$ cat config.mk
export PLATFORM = asap7
export DESIGN_NAME = piso_tx
export DESIGN_NICKNAME = d
export VERILOG_FILES = /design/src/rtl/piso_tx.sv
export SDC_FILE = /design/constraint.sdc
export NUM_CORES = 1
export LEC_CHECK = 0
export BUFFER_PORTS_ARGS = -buffer_cell BUFx3_ASAP7_75t_R
export CAP_MARGIN = 5
export CORE_MARGIN = 1
export CORE_UTILIZATION = 47
export CORNER = BC
export DETAILED_ROUTE_END_ITERATION = 8
export PLACE_DENSITY = 0.74
export SYNTH_ARGS = -nofsm -noshare
export SYNTH_HDL_FRONTEND = slang
export SYNTH_SLANG_ARGS = --single-unit
$ cat constraint.sdc
# times in ps, capacitances in fF
create_clock -name clk -period 145 [get_ports clk]
set_input_delay 7.25 -clock clk [delete_from_list [all_inputs] [get_ports clk]]
set_output_delay 7.25 -clock clk [all_outputs]
set_load 5 [all_outputs]
$ cat src/rtl/piso_tx.sv
// Parallel-in serial-out transmitter: each accepted word is sent as a start bit,
// WIDTH data bits and a stop bit, with back-to-back framing when fed in STOP.
module piso_tx #(
    parameter int WIDTH     = 4,
    parameter bit MSB_FIRST = 1'b0
) (
    input  logic             clk,
    input  logic             rst_n,
    input  logic [WIDTH-1:0] d_in,
    input  logic             d_valid,
    output logic             d_ready,
    output logic             s_out,
    output logic             s_frame,
    output logic             busy,
    output logic             done
);

    localparam int CW = (WIDTH > 1) ? $clog2(WIDTH) : 1;

    typedef enum logic [1:0] {
        S_IDLE,
        S_START,
        S_DATA,
        S_STOP
    } state_t;

    state_t           r_state;
    state_t           w_state_nxt;
    logic [WIDTH-1:0] r_shreg;
    logic [WIDTH-1:0] w_shreg_nxt;
    logic [CW-1:0]    r_cnt;
    logic [CW-1:0]    w_cnt_nxt;
    logic             r_s_out;
    logic             w_s_out_nxt;
    logic             r_s_frame;
    logic             w_s_frame_nxt;
    logic             r_done;
    logic             w_done_nxt;
    logic             w_accept;

    assign d_ready  = (r_state == S_IDLE) || (r_state == S_STOP);
    assign busy     = (r_state != S_IDLE);
    assign w_accept = d_valid && d_ready;
    assign s_out    = r_s_out;
    assign s_frame  = r_s_frame;
    assign done     = r_done;

    always_ff @(posedge clk or negedge rst_n) begin
        if (!rst_n) begin
            r_state <= S_IDLE;
        end else begin
            r_state <= w_state_nxt;
        end
    end

    always_comb begin
        w_state_nxt   = r_state;
        w_shreg_nxt   = r_shreg;
        w_cnt_nxt     = r_cnt;
        w_s_out_nxt   = 1'b1;
        w_s_frame_nxt = 1'b0;
        w_done_nxt    = 1'b0;

        unique case (r_state)
            S_IDLE: begin
                if (w_accept) begin
                    w_state_nxt = S_START;
                    w_shreg_nxt = d_in;
                end
            end
            S_START: begin
                w_state_nxt = S_DATA;
                w_cnt_nxt   = '0;
            end
            S_DATA: begin
                w_cnt_nxt = r_cnt + CW'(1);
                if (r_cnt == CW'(WIDTH - 1)) begin
                    w_state_nxt = S_STOP;
                end
            end
            S_STOP: begin
                if (w_accept) begin
                    w_state_nxt = S_START;
                    w_shreg_nxt = d_in;
                end else begin
                    w_state_nxt = S_IDLE;
                end
            end
            default: w_state_nxt = S_IDLE;
        endcase

        // Outputs are registered, so they are derived from the state being entered.
        unique case (w_state_nxt)
            S_START: w_s_out_nxt = 1'b0;
            S_DATA: begin
                w_s_frame_nxt = 1'b1;
                if (MSB_FIRST) begin
                    w_s_out_nxt = r_shreg[WIDTH-1];
                    w_shreg_nxt = {r_shreg[WIDTH-2:0], 1'b0};
                end else begin
                    w_s_out_nxt = r_shreg[0];
                    w_shreg_nxt = {1'b0, r_shreg[WIDTH-1:1]};
                end
            end
            S_STOP:  w_done_nxt = 1'b1;
            default: w_s_out_nxt = 1'b1;
        endcase
    end

    always_ff @(posedge clk or negedge rst_n) begin
        if (!rst_n) begin
            r_shreg   <= '0;
            r_cnt     <= '0;
            r_s_out   <= 1'b1;
            r_s_frame <= 1'b0;
            r_done    <= 1'b0;
        end else begin
            r_shreg   <= w_shreg_nxt;
            r_cnt     <= w_cnt_nxt;
            r_s_out   <= w_s_out_nxt;
            r_s_frame <= w_s_frame_nxt;
            r_done    <= w_done_nxt;
        end
    end

endmodule

==> metrics.md, run 1 <==
| Metric | Value |
|---|---|
| Outcome | finished, violations left |
| Failing checks | setup timing |
| Row Count | 14 |
| Synth area leader | DFFASRHQNx1 |
| Placed cells | 111 |
| Largest net degree at the start of global routing | 12 |
| Max IR drop VDD | 17.84 mV |
| Mapped cell area | 7.698 µm² |
| Sequential share of power | 26.3% |
| First-pass GRT wire length | 250 µm |
| Critical Path Start Type | register |
| # clock sinks | 11 |
| Leak | 6.044 nW |
| Initial detailed-routing violation count | 0 |
| DP Wirelength | 109.2 µm |
| Clock-pin slew on the worst setup and hold paths | 16 ps |
| Slew @ Worst Pin | 36.11 ps |
| Sw frac | 38.22% |
| PwrDens | 71180 nW/µm² |
| Final setup viols | 5 |
| Worst Path Max Fanout | 4 |
| I/O pins | 12 |
| Cell internal pwr | 0.5226 mW |
| R2R Setup Slk | -8 ps |
| Vias in the first global route | 586 |
| Layout Skew | 2.173 ps |
| DRT antenna net count | 0 |
| Core ar. | 15.10 µm² |
| Residual DRC | 0 |
| Critical Path RT | 160 ps |
| Switching power | 0.3233 mW |
| Slew margin rel. | 88.72% |
| Nets | 102 |
| CTS root buf | BUFx2 |
| Non-Filler Instances | 122 |
| Combinational power share | 64.9% |
| Fin crit share | 105.3% |
| Synth Warn # | 1 |
| Initial DRT Pass Iterations | 1 |
| Max-cap violations | 0 |
| Setup WS post-layout | -7.710 ps |
| WL per Instance | 1.246 µm |
| Hold Vio Cnt, Final | 0 |
| Chip width | 6.047 µm |
| GRT overflow | 0 |
| ANT cells | 0 |
| Routed WL | 152 µm |
| Die ar. | 36.57 µm² |
| Clock share of power | 8.8% |
| Setup TNS | -30.26 ps |
| Area delta synth->final | 54.36% |
| Vias per cell | 4.975 |
| Clock Latency Late Sink | 29 ps |
| TritonCTS Buffers | 3 |
| Synth area leaders | DFFASRHQNx1, INVx1, AND3x1 |
| Gr usage total | 5.672% |
| Gpl congestion | 0.5292 |
| Seq cells post-synth | 11 |
| Worst path arrival time | 167 ps |
| Share of the synthesized area in the top cell type | 54.17% |
| Initial Util | 50.96% |
| IO buf count | 11 |
| Hold WC Path Type | in -> reg |
| Vias | 607 |
| Total power draw | 0.8458 mW |
| Worst Setup End Kind | register |
| Crit Path Class | reg -> reg |
| Die height | 6.047 µm |
| RSZ-0062 raised after global routing | yes |
| Minimum clock period | 152.7 ps |
| Share of cells above drive strength 1 | 47.87% |
| Max Fclk | 6548 MHz |
| # fillers | 74 |
| Max Root-Sink Buffers | 2 |
| CTS tree | done |
| Util after Layout | 78.67% |
| Sequential fraction of the synthesis area | 54.17% |
| Cells after Synth | 51 |
| Netlist cell types | 17 |
| Final Slew Violations | 0 |
| Syn avg cell area | 0.1509 µm² |
| H-tree depth | 1 |
==> layout make-up <==
cell class,instances,area [µm²],share of cell area (%)
inverter,11,0.4811,4.049
sequential,11,4.170,35.09
timing repair buffer,29,2.639,22.21
tie,11,0.4811,4.049
clock buffer,4,0.2916,2.454
multi-input combinational,28,3.003,25.28
tap,28,0.8165,6.871
==> power by group through the flow <==
stage               Combinational [mW]  Clock [mW]  Sequential (mW)
detailed placement               0.499           0            0.229
CTS                              0.545      0.0742            0.222
global route                     0.569      0.0778            0.224
global placement                 0.496           0            0.227
finish                           0.549      0.0744            0.222
floorplan                        0.308           0            0.234
==> critical path, cell delays in order, from the launching register on <==
cell	delay, ps
DFFASRHQNx1	49
BUFx3	19
OR3x2	30
OA211x2	30
AOI22x1	10
==> routing by layer <==
| layer | up-vias | global-route usage [%] | wire length, µm | part of all wire (%) |
|---|---|---|---|---|
| M4 | 9 | 2.148 | 11 | 7.2 |
| M1 | 241 | - | - | - |
| M7 | - | 0 | 0 | 0 |
| M6 | 0 | 0 | 0 | 0 |
| M3 | 27 | 12.71 | 83 | 55 |
| M5 | 0 | 1.718 | 5 | 3.3 |
| M2 | 330 | 10.86 | 51 | 34 |
==> registers in the layout, indices dropped and copies added, names as in the netlist <==
signal   count
r_shreg      4
r_cnt        2
r_state      2
done         1
s_frame      1
s_out        1
==> synthesized netlist by cell type <==
master        n
AO221x2       2
NAND2x1       3
TIEHIx1       1
OR3x2         1
INVx1        11
AOI22x1       1
DFFASRHQNx1  11
AND4x2        1
AND2x2        1
AOI21x1       2
NAND2x2       2
OR2x2         2
OA211x2       2
NOR2x1        1
XNOR2x2       1
AND3x1        5
AO21x1        4
==> metrics by stage <==
step	instance area, µm²	hold slack, ps	setup slack [ps]
after floorplan	8.136	-18.54	-23.01
after global placement	10.94	11.50	-8.908
after detailed placement	10.94	11.50	-9.204
after CTS	11.88	1.084	-6.599
after global routing	11.88	0.7298	-10.85
final	11.88	0.7385	-7.710
==> cell usage in the layout, fill, tap and decap left out, types with 2 or more instances in the layout <==
cell,instances
OA211x2,2
AND3x1,5
BUFx6f,3
BUFx3,21
DFFASRHQNx1,11
AO21x1,4
BUFx2,9
AO221x2,2
OR2x2,2
TIEHIx1,11
INVx1,11
NAND2x1,3
AOI21x1,2
NAND2x2,2
==> what timing repair did <==
| item | in CTS | in global routing |
|---|---|---|
| pin swaps | 5 | 2 |
| hold endpoints to repair | 13 | 0 |
| setup buffers | 2 | 0 |
| resized for setup | 3 | 0 |
| hold buffers | 5 | 0 |
| setup endpoints to repair | 5 | 5 |
==> worst paths after layout <==
path	from	end	depth (start not counted)
worst min-delay path	d_in[3]	r_shreg[3]	3
worst min register to register	r_shreg[1]	r_shreg[0]	1
worst max-delay path	r_state[1]	r_shreg[0]	4
min in group asynchronous	rst_n	r_shreg[3]	4
max in group asynchronous	rst_n	s_out	4
worst max register to register	r_state[1]	r_shreg[0]	4
==> logic make-up after synthesis <==
family	share of synthesized area, %
simple gates	20.27
buf+inv	6.250
compound gates	16.67
other cells	0.5682
xor+xnor	2.083
flops	54.17
No activity file was read; power rests on OpenSTA's default activity.
==> run 2, diff against run 1 <==
--- a/config.mk
+++ b/config.mk
@@ -11,6 +11,7 @@
 export CORE_UTILIZATION = 47
 export CORNER = BC
 export DETAILED_ROUTE_END_ITERATION = 8
+export GPL_TIMING_DRIVEN = 0
 export PLACE_DENSITY = 0.74
 export SYNTH_ARGS = -nofsm -noshare
 export SYNTH_HDL_FRONTEND = slang
==> run 2 against run 1 <==
- the run still ends with setup timing unresolved
- design area is 5.0% lower
- via count fell by 5.9%
- sequential cell count did not move
- wire length shrank 15%
- fmax decreased by 4.4%
- sequential power is 3% higher
==> metrics.md, run 2 (synthesis gave the netlist of run 1 again) <==
| Metric | Value |
|---|---|
| Biggest registers after layout | r_shreg (4), r_cnt (2), r_state (2) |
| Largest net degree at the start of global routing | 12 (unchanged) |
| Initial detailed-routing violation count | 2 (+2) |
| CP Launch Point | r_state[0] |
| DRT antenna net count | 0 (unchanged) |
| CTS tree | done |
| Final setup viols | 5 (unchanged) |
| Slowest stage delay, CP | 54 ps (+5 ps) |
| Final instance area | 11.28 µm² (-5.0%) |
| Outcome | finished, violations left |
| Buf+Inv Stages, Crit Path | 0 (-1) |
| Cell internal pwr | 0.4765 mW (-8.8%) |
| Placed cells | 100 (-9.9%) |
| Nets | 95 (-6.9%) |
| Gpl congestion | 0.5012 (-5.3%) |
| Final Slew Violations | 0 (unchanged) |
| Slew @ Worst Pin | 41.59 ps (+5.484 ps) |
| Slew margin rel. | 87.00% (-1.7 points) |
| ANT cells | 0 (unchanged) |
| # clock sinks | 11 (unchanged) |
| Minimum clock period | 159.7 ps (+7.006 ps) |
| Gr usage total | 5.566% (-0.11 points) |
| Max IR drop VDD | 13.38 mV (-25%) |
| Most common cell after layout, fill and taps aside | BUFx3 |
| M2 Use GR | 10.85% (-0.012 points) |
| Leak | 5.471 nW (-9.5%) |
| Critical Path Start Type | register |
| M3 Use GR | 10.69% (-2.0 points) |
| Max Fclk | 6261 MHz (-4.4%) |
| Commonest non-fill, non-tap cells in the layout | BUFx3, DFFASRHQNx1, TIEHIx1, INVx1, BUFx2 |
| Layout Skew | 1.609 ps (-0.5646 ps) |
| TritonCTS Buffers | 3 (unchanged) |
| Largest register FFs | 4 (unchanged) |
| Most flop-heavy register | r_shreg |
| Worst Setup End Kind | register |
| Combinational power share | 61.5% (-3.4 points) |
| Hold Vio Cnt, Final | 0 (unchanged) |
| Core ar. | 15.10 µm² (unchanged) |
| Worst Hold Launch | d_in[1] |
| Switching power | 0.3086 mW (-4.5%) |
| Grt peak-use layer | M2 |
| Non-Filler Instances | 115 (-5.7%) |
| Top Family by Delay on Critical Path | flip-flops |
| WL per Instance | 1.122 µm (-10%) |
| Setup WS post-layout | -14.72 ps (-7.006 ps) |
| IO buf count | 11 (unchanged) |
| Chip width | 6.047 µm (unchanged) |
| I/O pins | 12 (unchanged) |
| Hold WC Path Type | in -> reg |
| Sw frac | 39.30% (+1.1 points) |
| GRT overflow | 0 (unchanged) |
| R2R Path Start | r_state[0] |
| Vias | 571 (-5.9%) |
| H-tree depth | 1 (unchanged) |
| R2R Setup Slk | -15 ps (-7 ps) |
| Routed WL | 129 µm (-15%) |
| Place WS | -22.27 ps (-13.07 ps) |
| Row Count | 14 (unchanged) |
| Vias per cell | 4.965 (-0.20%) |
| Sequential share of power | 29.1% (+2.8 points) |
| Setup TNS | -64.36 ps (-34.09 ps) |
| Initial DRT Pass Iterations | 3 (+2) |
| First-pass GRT wire length | 246 µm (-1.6%) |
| Initial Util | 50.96% (unchanged) |
| PwrDens | 69570 nW/µm² (-2.3%) |
| GR Layer Usage M4 | 2.745% (+0.60 points) |
| Fin crit share | 110.1% (+4.8 points) |
| Share of cells above drive strength 1 | 44.83% (-3.0 points) |
| Worst Path Max Fanout | 4 (unchanged) |
| RSZ-0062 raised after global routing | yes |
| Max-cap violations | 0 (unchanged) |
| Worst path arrival time | 175 ps (+8 ps) |
| CP max-delay cell | DFFASRHQNx1 |
| CTS root buf | BUFx2 |
| # fillers | 80 (+8.1%) |
| Crit Path Class | reg -> reg |
| Clock Latency Late Sink | 29 ps (about the same) |
| Clock share of power | 9.4% (+0.6 points) |
| DP Wirelength | 93.40 µm (-14%) |
| Max Root-Sink Buffers | 2 (unchanged) |
| Critical Path RT | 161 ps (about the same) |
| Die ar. | 36.57 µm² (unchanged) |
| Crit-path cells | XNOR2x2 -> NAND2x2 -> AND3x1 -> AO221x2 |
| Failing checks | setup timing |
| Area after DPL | 9.914 µm² (-9.3%) |
| Clock-pin slew on the worst setup and hold paths | 15 ps (about the same) |
| Vias in the first global route | 599 (+2.2%) |
| Residual DRC | 0 (unchanged) |
| Die height | 6.047 µm (unchanged) |
| Area delta synth->final | 46.60% |
[run 2: changes by cell type in the layout (fill, tap and decap cells not counted)]
cell,change
INVx1,-1
AND2x2,-1
BUFx6f,-1
BUFx3,-6
INVx2,+1
AND2x4,+1
[run 2: what timing repair did]
action                                 CTS  global route
pin swaps                                1             5
setup buffers                            4             2
endpoints found under the hold margin   13             0
setup endpoints to repair                5             7
resized for setup                        1             3
hold buffers                             5             0
[run 2: worst reg2reg max path, stage delays in order (launching register included)]
cell	delay (ps)
DFFASRHQNx1	54
XNOR2x2	35
NAND2x2	14
AND3x1	22
AO221x2	21
[run 2: layout make-up]
type                    instances  area, µm²  share of cell area (%)
flip-flops and latches         11      4.170                   36.95
multi-input cells              28      3.062                   27.13
repair buffers                 22      1.968                   17.44
well taps                      28     0.8165                   7.235
inverters                      11     0.4957                   4.393
tie cells                      11     0.4811                   4.264
clock buffers                   4     0.2916                   2.584
[run 2: power by group through the flow]
stage	sequential, mW	clock [mW]	combinational [mW]
finish	0.228	0.0738	0.483
CTS	0.227	0.0752	0.445
floorplan	0.234	0	0.308
detailed placement	0.240	0	0.378
global placement	0.239	0	0.377
global route	0.231	0.0796	0.502
[run 2: metrics by stage]
stage | power [mW] | hold slack, ps | util, %
detailed placement | 0.6178 | 11.50 | 65.64
global placement | 0.6157 | 11.62 | 65.64
finish | 0.7851 | 1.899 | 74.71
global route | 0.8124 | 0.8027 | 74.71
floorplan | 0.5421 | -18.54 | -
CTS | 0.7472 | 1.698 | 72.88
[run 2: path summary, 6_finish.rpt]
check / depth (start not counted) / end
setup / recovery: 4 / r_shreg[2]
hold / removal: 3 / r_shreg[1]
setup reg to reg: 4 / r_shreg[2]
hold reg to reg: 1 / s_out
max in group asynchronous: 4 / s_out
min in group asynchronous: 4 / r_cnt[0]
[run 2: per-layer routing]
layer	vias to the layer above	wire (µm)
M7	-	0
M6	0	0
M5	0	8
M4	11	13
M3	25	64
M2	308	42
M1	227	-
==> run 3, diff against run 2 <==
--- a/config.mk
+++ b/config.mk
@@ -5,10 +5,11 @@
 export SDC_FILE = /design/constraint.sdc
 export NUM_CORES = 1
 export LEC_CHECK = 0
+export ABC_AREA = 1
 export BUFFER_PORTS_ARGS = -buffer_cell BUFx3_ASAP7_75t_R
 export CAP_MARGIN = 5
 export CORE_MARGIN = 1
-export CORE_UTILIZATION = 47
+export CORE_UTILIZATION = 48
 export CORNER = BC
 export DETAILED_ROUTE_END_ITERATION = 8
 export GPL_TIMING_DRIVEN = 0
==> run 3 against run 2 <==
- the run still ends with setup timing unresolved
- total power increased by 27%
- cell count increased by 19%
- fmax decreased by 1.5%
- largest cell class unchanged
==> metrics.md, run 3 <==
| Metric | Value |
|---|---|
| Outcome | finished, violations left |
| Failing checks | setup timing |
| CTS tree | done |
| M2 wire length | 54 µm (+29%) |
| Share of the synthesized area in the top cell type | 49.14% (-5.0 points) |
| Slew @ Worst Pin | 43.40 ps (+1.813 ps) |
| Crit-path cells | XNOR2x2 -> NAND2x2 -> NAND2x2 -> BUFx3 -> OAI21x1 |
| Slowest stage delay, CP | 58 ps (+4 ps) |
| TritonCTS Buffers | 3 (unchanged) |
| Syn avg cell area | 0.1463 µm² (-3.1%) |
| Critical Path RT | 162 ps (about the same) |
| Minimum clock period | 162.1 ps (+2.424 ps) |
| Netlist cell types | 16 (-1) |
| Worst hold slack | 2.562 ps (+0.6638 ps) |
| Critical Path Start Type | register |
| Mapped cell area | 8.486 µm² (+10%) |
| Hold WC Path Type | in -> reg |
| Register area | 4.170 µm² (unchanged) |
| Final setup viols | 7 (+2) |
| Share of cells above drive strength 1 | 47.66% (+2.8 points) |
| Final Slew Violations | 0 (unchanged) |
| Nets | 115 (+21%) |
| Gpl congestion | 0.4639 (-7.4%) |
| Most common cell after layout, fill and taps aside | BUFx3 |
| DP Wirelength | 98.40 µm (+5.4%) |
| I/O pins | 12 (unchanged) |
| Total power draw | 0.9947 mW (+27%) |
| Setup WS post-layout | -17.14 ps (-2.424 ps) |
| Chip width | 6.204 µm (+2.6%) |
| Routed WL | 166 µm (+29%) |
| Clock Latency Late Sink | 30 ps (about the same) |
| Slew margin rel. | 86.44% (-0.57 points) |
| Commonest non-fill, non-tap cells in the layout | BUFx3, BUFx2, DFFASRHQNx1, TIEHIx1, INVx1 |
| Largest register FFs | 4 (unchanged) |
| Cells after Synth | 58 (+14%) |
| Worst Path Max Fanout | 5 (+1) |
| First-pass GRT wire length | 250 µm (+1.6%) |
| Max-cap violations | 0 (unchanged) |
| Seq cells post-synth | 11 (unchanged) |
| Hold Vio Cnt, Final | 0 (unchanged) |
| Initial DRT Pass Iterations | 2 (-1) |
| DRT antenna net count | 0 (unchanged) |
| Fin crit share | 111.8% (+1.7 points) |
| M4 wire len | 15 µm (+15%) |
| Vias in the first global route | 605 (+1.0%) |
| Max Root-Sink Buffers | 2 (unchanged) |
| Leak | 6.789 nW (+24%) |
| Top Family by Delay on Critical Path | flip-flops |
| Synth area leaders | DFFASRHQNx1, NOR2x1, OAI21x1 |
| Multi-input logic area | 3.747 µm² (+22%) |
| Share of flip-flops with an asynchronous set or reset | 100.0% (unchanged) |
| # fillers | 83 (+3.8%) |
| Vias per cell | 4.723 (-4.9%) |
| Max Fclk | 6168 MHz (-1.5%) |
| Residual DRC | 0 (unchanged) |
| Biggest registers after layout | r_shreg (4), r_cnt (2), r_state (2) |
| Gr usage total | 5.911% (+0.35 points) |
| Most used cell, CP | NAND2x2 |
| WL per Instance | 1.212 µm (+8.0%) |
| Synth Warn # | 1 (unchanged) |
| RSZ-0062 raised after global routing | yes |
| ANT cells | 0 (unchanged) |
| Max IR drop VDD | 26.16 mV (+95%) |
| Largest net degree at the start of global routing | 12 (unchanged) |
| Vias | 647 (+13%) |
| Initial detailed-routing violation count | 1 (-1) |
| Core ar. | 16.84 µm² (+11%) |
| Area delta synth->final | 58.24% |
| Worst Setup End Kind | register |
| Layout Skew | 1.860 ps (+0.2517 ps) |
| M3 WL post-DR | 88 µm (+38%) |
| PwrDens | 74070 nW/µm² (+6.5%) |
| Most used DFF post-synth | DFFASRHQNx1 |
| GRT overflow | 0 (unchanged) |
| Clock-pin slew on the worst setup and hold paths | 15 ps (about the same) |
| Die ar. | 38.49 µm² (+5.3%) |
| Synth area leader | DFFASRHQNx1 |
| Die height | 6.204 µm (+2.6%) |
| Row Count | 15 (+1) |
| Buf+Inv Stages, Crit Path | 1 (+1) |
| Synth top cells by count | DFFASRHQNx1, INVx1, NOR2x1, OAI21x1, NAND2x1 |
| H-tree depth | 1 (unchanged) |
| Crit Path Class | reg -> reg |
| CTS root buf | BUFx2 |
| IO buf count | 11 (unchanged) |
| # clock sinks | 11 (unchanged) |
| Sequential fraction of the synthesis area | 49.14% (-5.0 points) |
| Most flop-heavy register | r_shreg |
| Initial Util | 50.39% (-0.57 points) |
| CP max-delay cell | DFFASRHQNx1 |
| Worst path arrival time | 179 ps (+3 ps) |
[run 3: cell count changes after synthesis, moves of 2 or more]
| cell | change |
|---|---|
| AND3x1 | -5 |
| AO221x2 | -2 |
| NOR2x1 | +9 |
| OA211x2 | -2 |
| OAI21x1 | +5 |
| OR2x2 | -2 |
[run 3: through the flow]
stage | instance area [µm²] | setup WS [ps] | TNS (ps) | std cells | utilization (%)
final | 13.43 | -17.14 | -78.70 | 137 | 79.74
after global routing | 13.43 | -21.06 | -113.0 | 137 | 79.74
after CTS | 12.77 | -10.04 | -38.53 | 131 | 75.84
after detailed placement | 10.83 | -27.11 | -75.92 | 109 | 64.33
after global placement | 10.83 | -26.73 | -72.46 | 109 | 64.33
after floorplan | 8.996 | -20.13 | -72.66 | 68 | -
[run 3: final timing paths]
path | endpoint | start | slack (ps) | cells past startpoint
setup / recovery | r_shreg[1] | r_state[0] | -17 | 5
hold / removal | r_shreg[0] | d_in[0] | 3 | 5
setup reg to reg | r_shreg[1] | r_state[0] | -17 | 5
hold reg to reg | s_out | r_shreg[0] | 39 | 1
max in group asynchronous | s_out | rst_n | 110 | 4
min in group asynchronous | done | rst_n | 10 | 4
[run 3: worst register-to-register path, stage delays in order, from the launching register on]
cell         delay, ps
DFFASRHQNx1         58
XNOR2x2             35
NAND2x2             17
NAND2x2             15
BUFx3               17
OAI21x1              8
[run 3: cell type report]
cell class,instances,area share (%)
repair buffers,35,23.45
well taps,30,6.515
inverters,12,4.235
multi-input cells,33,27.90
clock buffers,4,2.172
tie cells,11,3.583
flip-flops and latches,11,31.05
plain buffers,1,1.086
[run 3: power breakdown]
part / total, mW / switching (mW) / leakage, nW / internal, mW
Combinational: 0.687 / 0.340 / 5.37 / 0.347
Clock: 0.0759 / 0.0394 / 0.174 / 0.0366
Sequential: 0.232 / 0.0418 / 1.24 / 0.190
[run 3: logic make-up (layout without fill, tap and decap cells)]
logic type                Yosys count  after routing  share of synthesized area [%]
AOI/OAI and AO/OA                  12             12                          15.81
xor gates and xnor gates            2              2                          3.780
buffers and inverters              13             52                          8.247
DFF                                11             11                          49.14
other                               1             11                         0.5155
and+or+nand+nor                    19             19                          22.51
[run 3: metal layers]
layer	part of all wire [%]	track usage, %
M2	33	9.740
M3	53	12.58
M4	9.0	3.044
M5	4.2	3.721
M6	0	0
M7	0	0
[run 3: repair_timing]
action                     in CTS  in global routing
hold buffers                    7                  1
hold endpoints to repair       14                  1
resized for setup               1                  4
setup buffers                  11                  5
setup endpoints to repair       6                  9
pin swaps                       6                  7
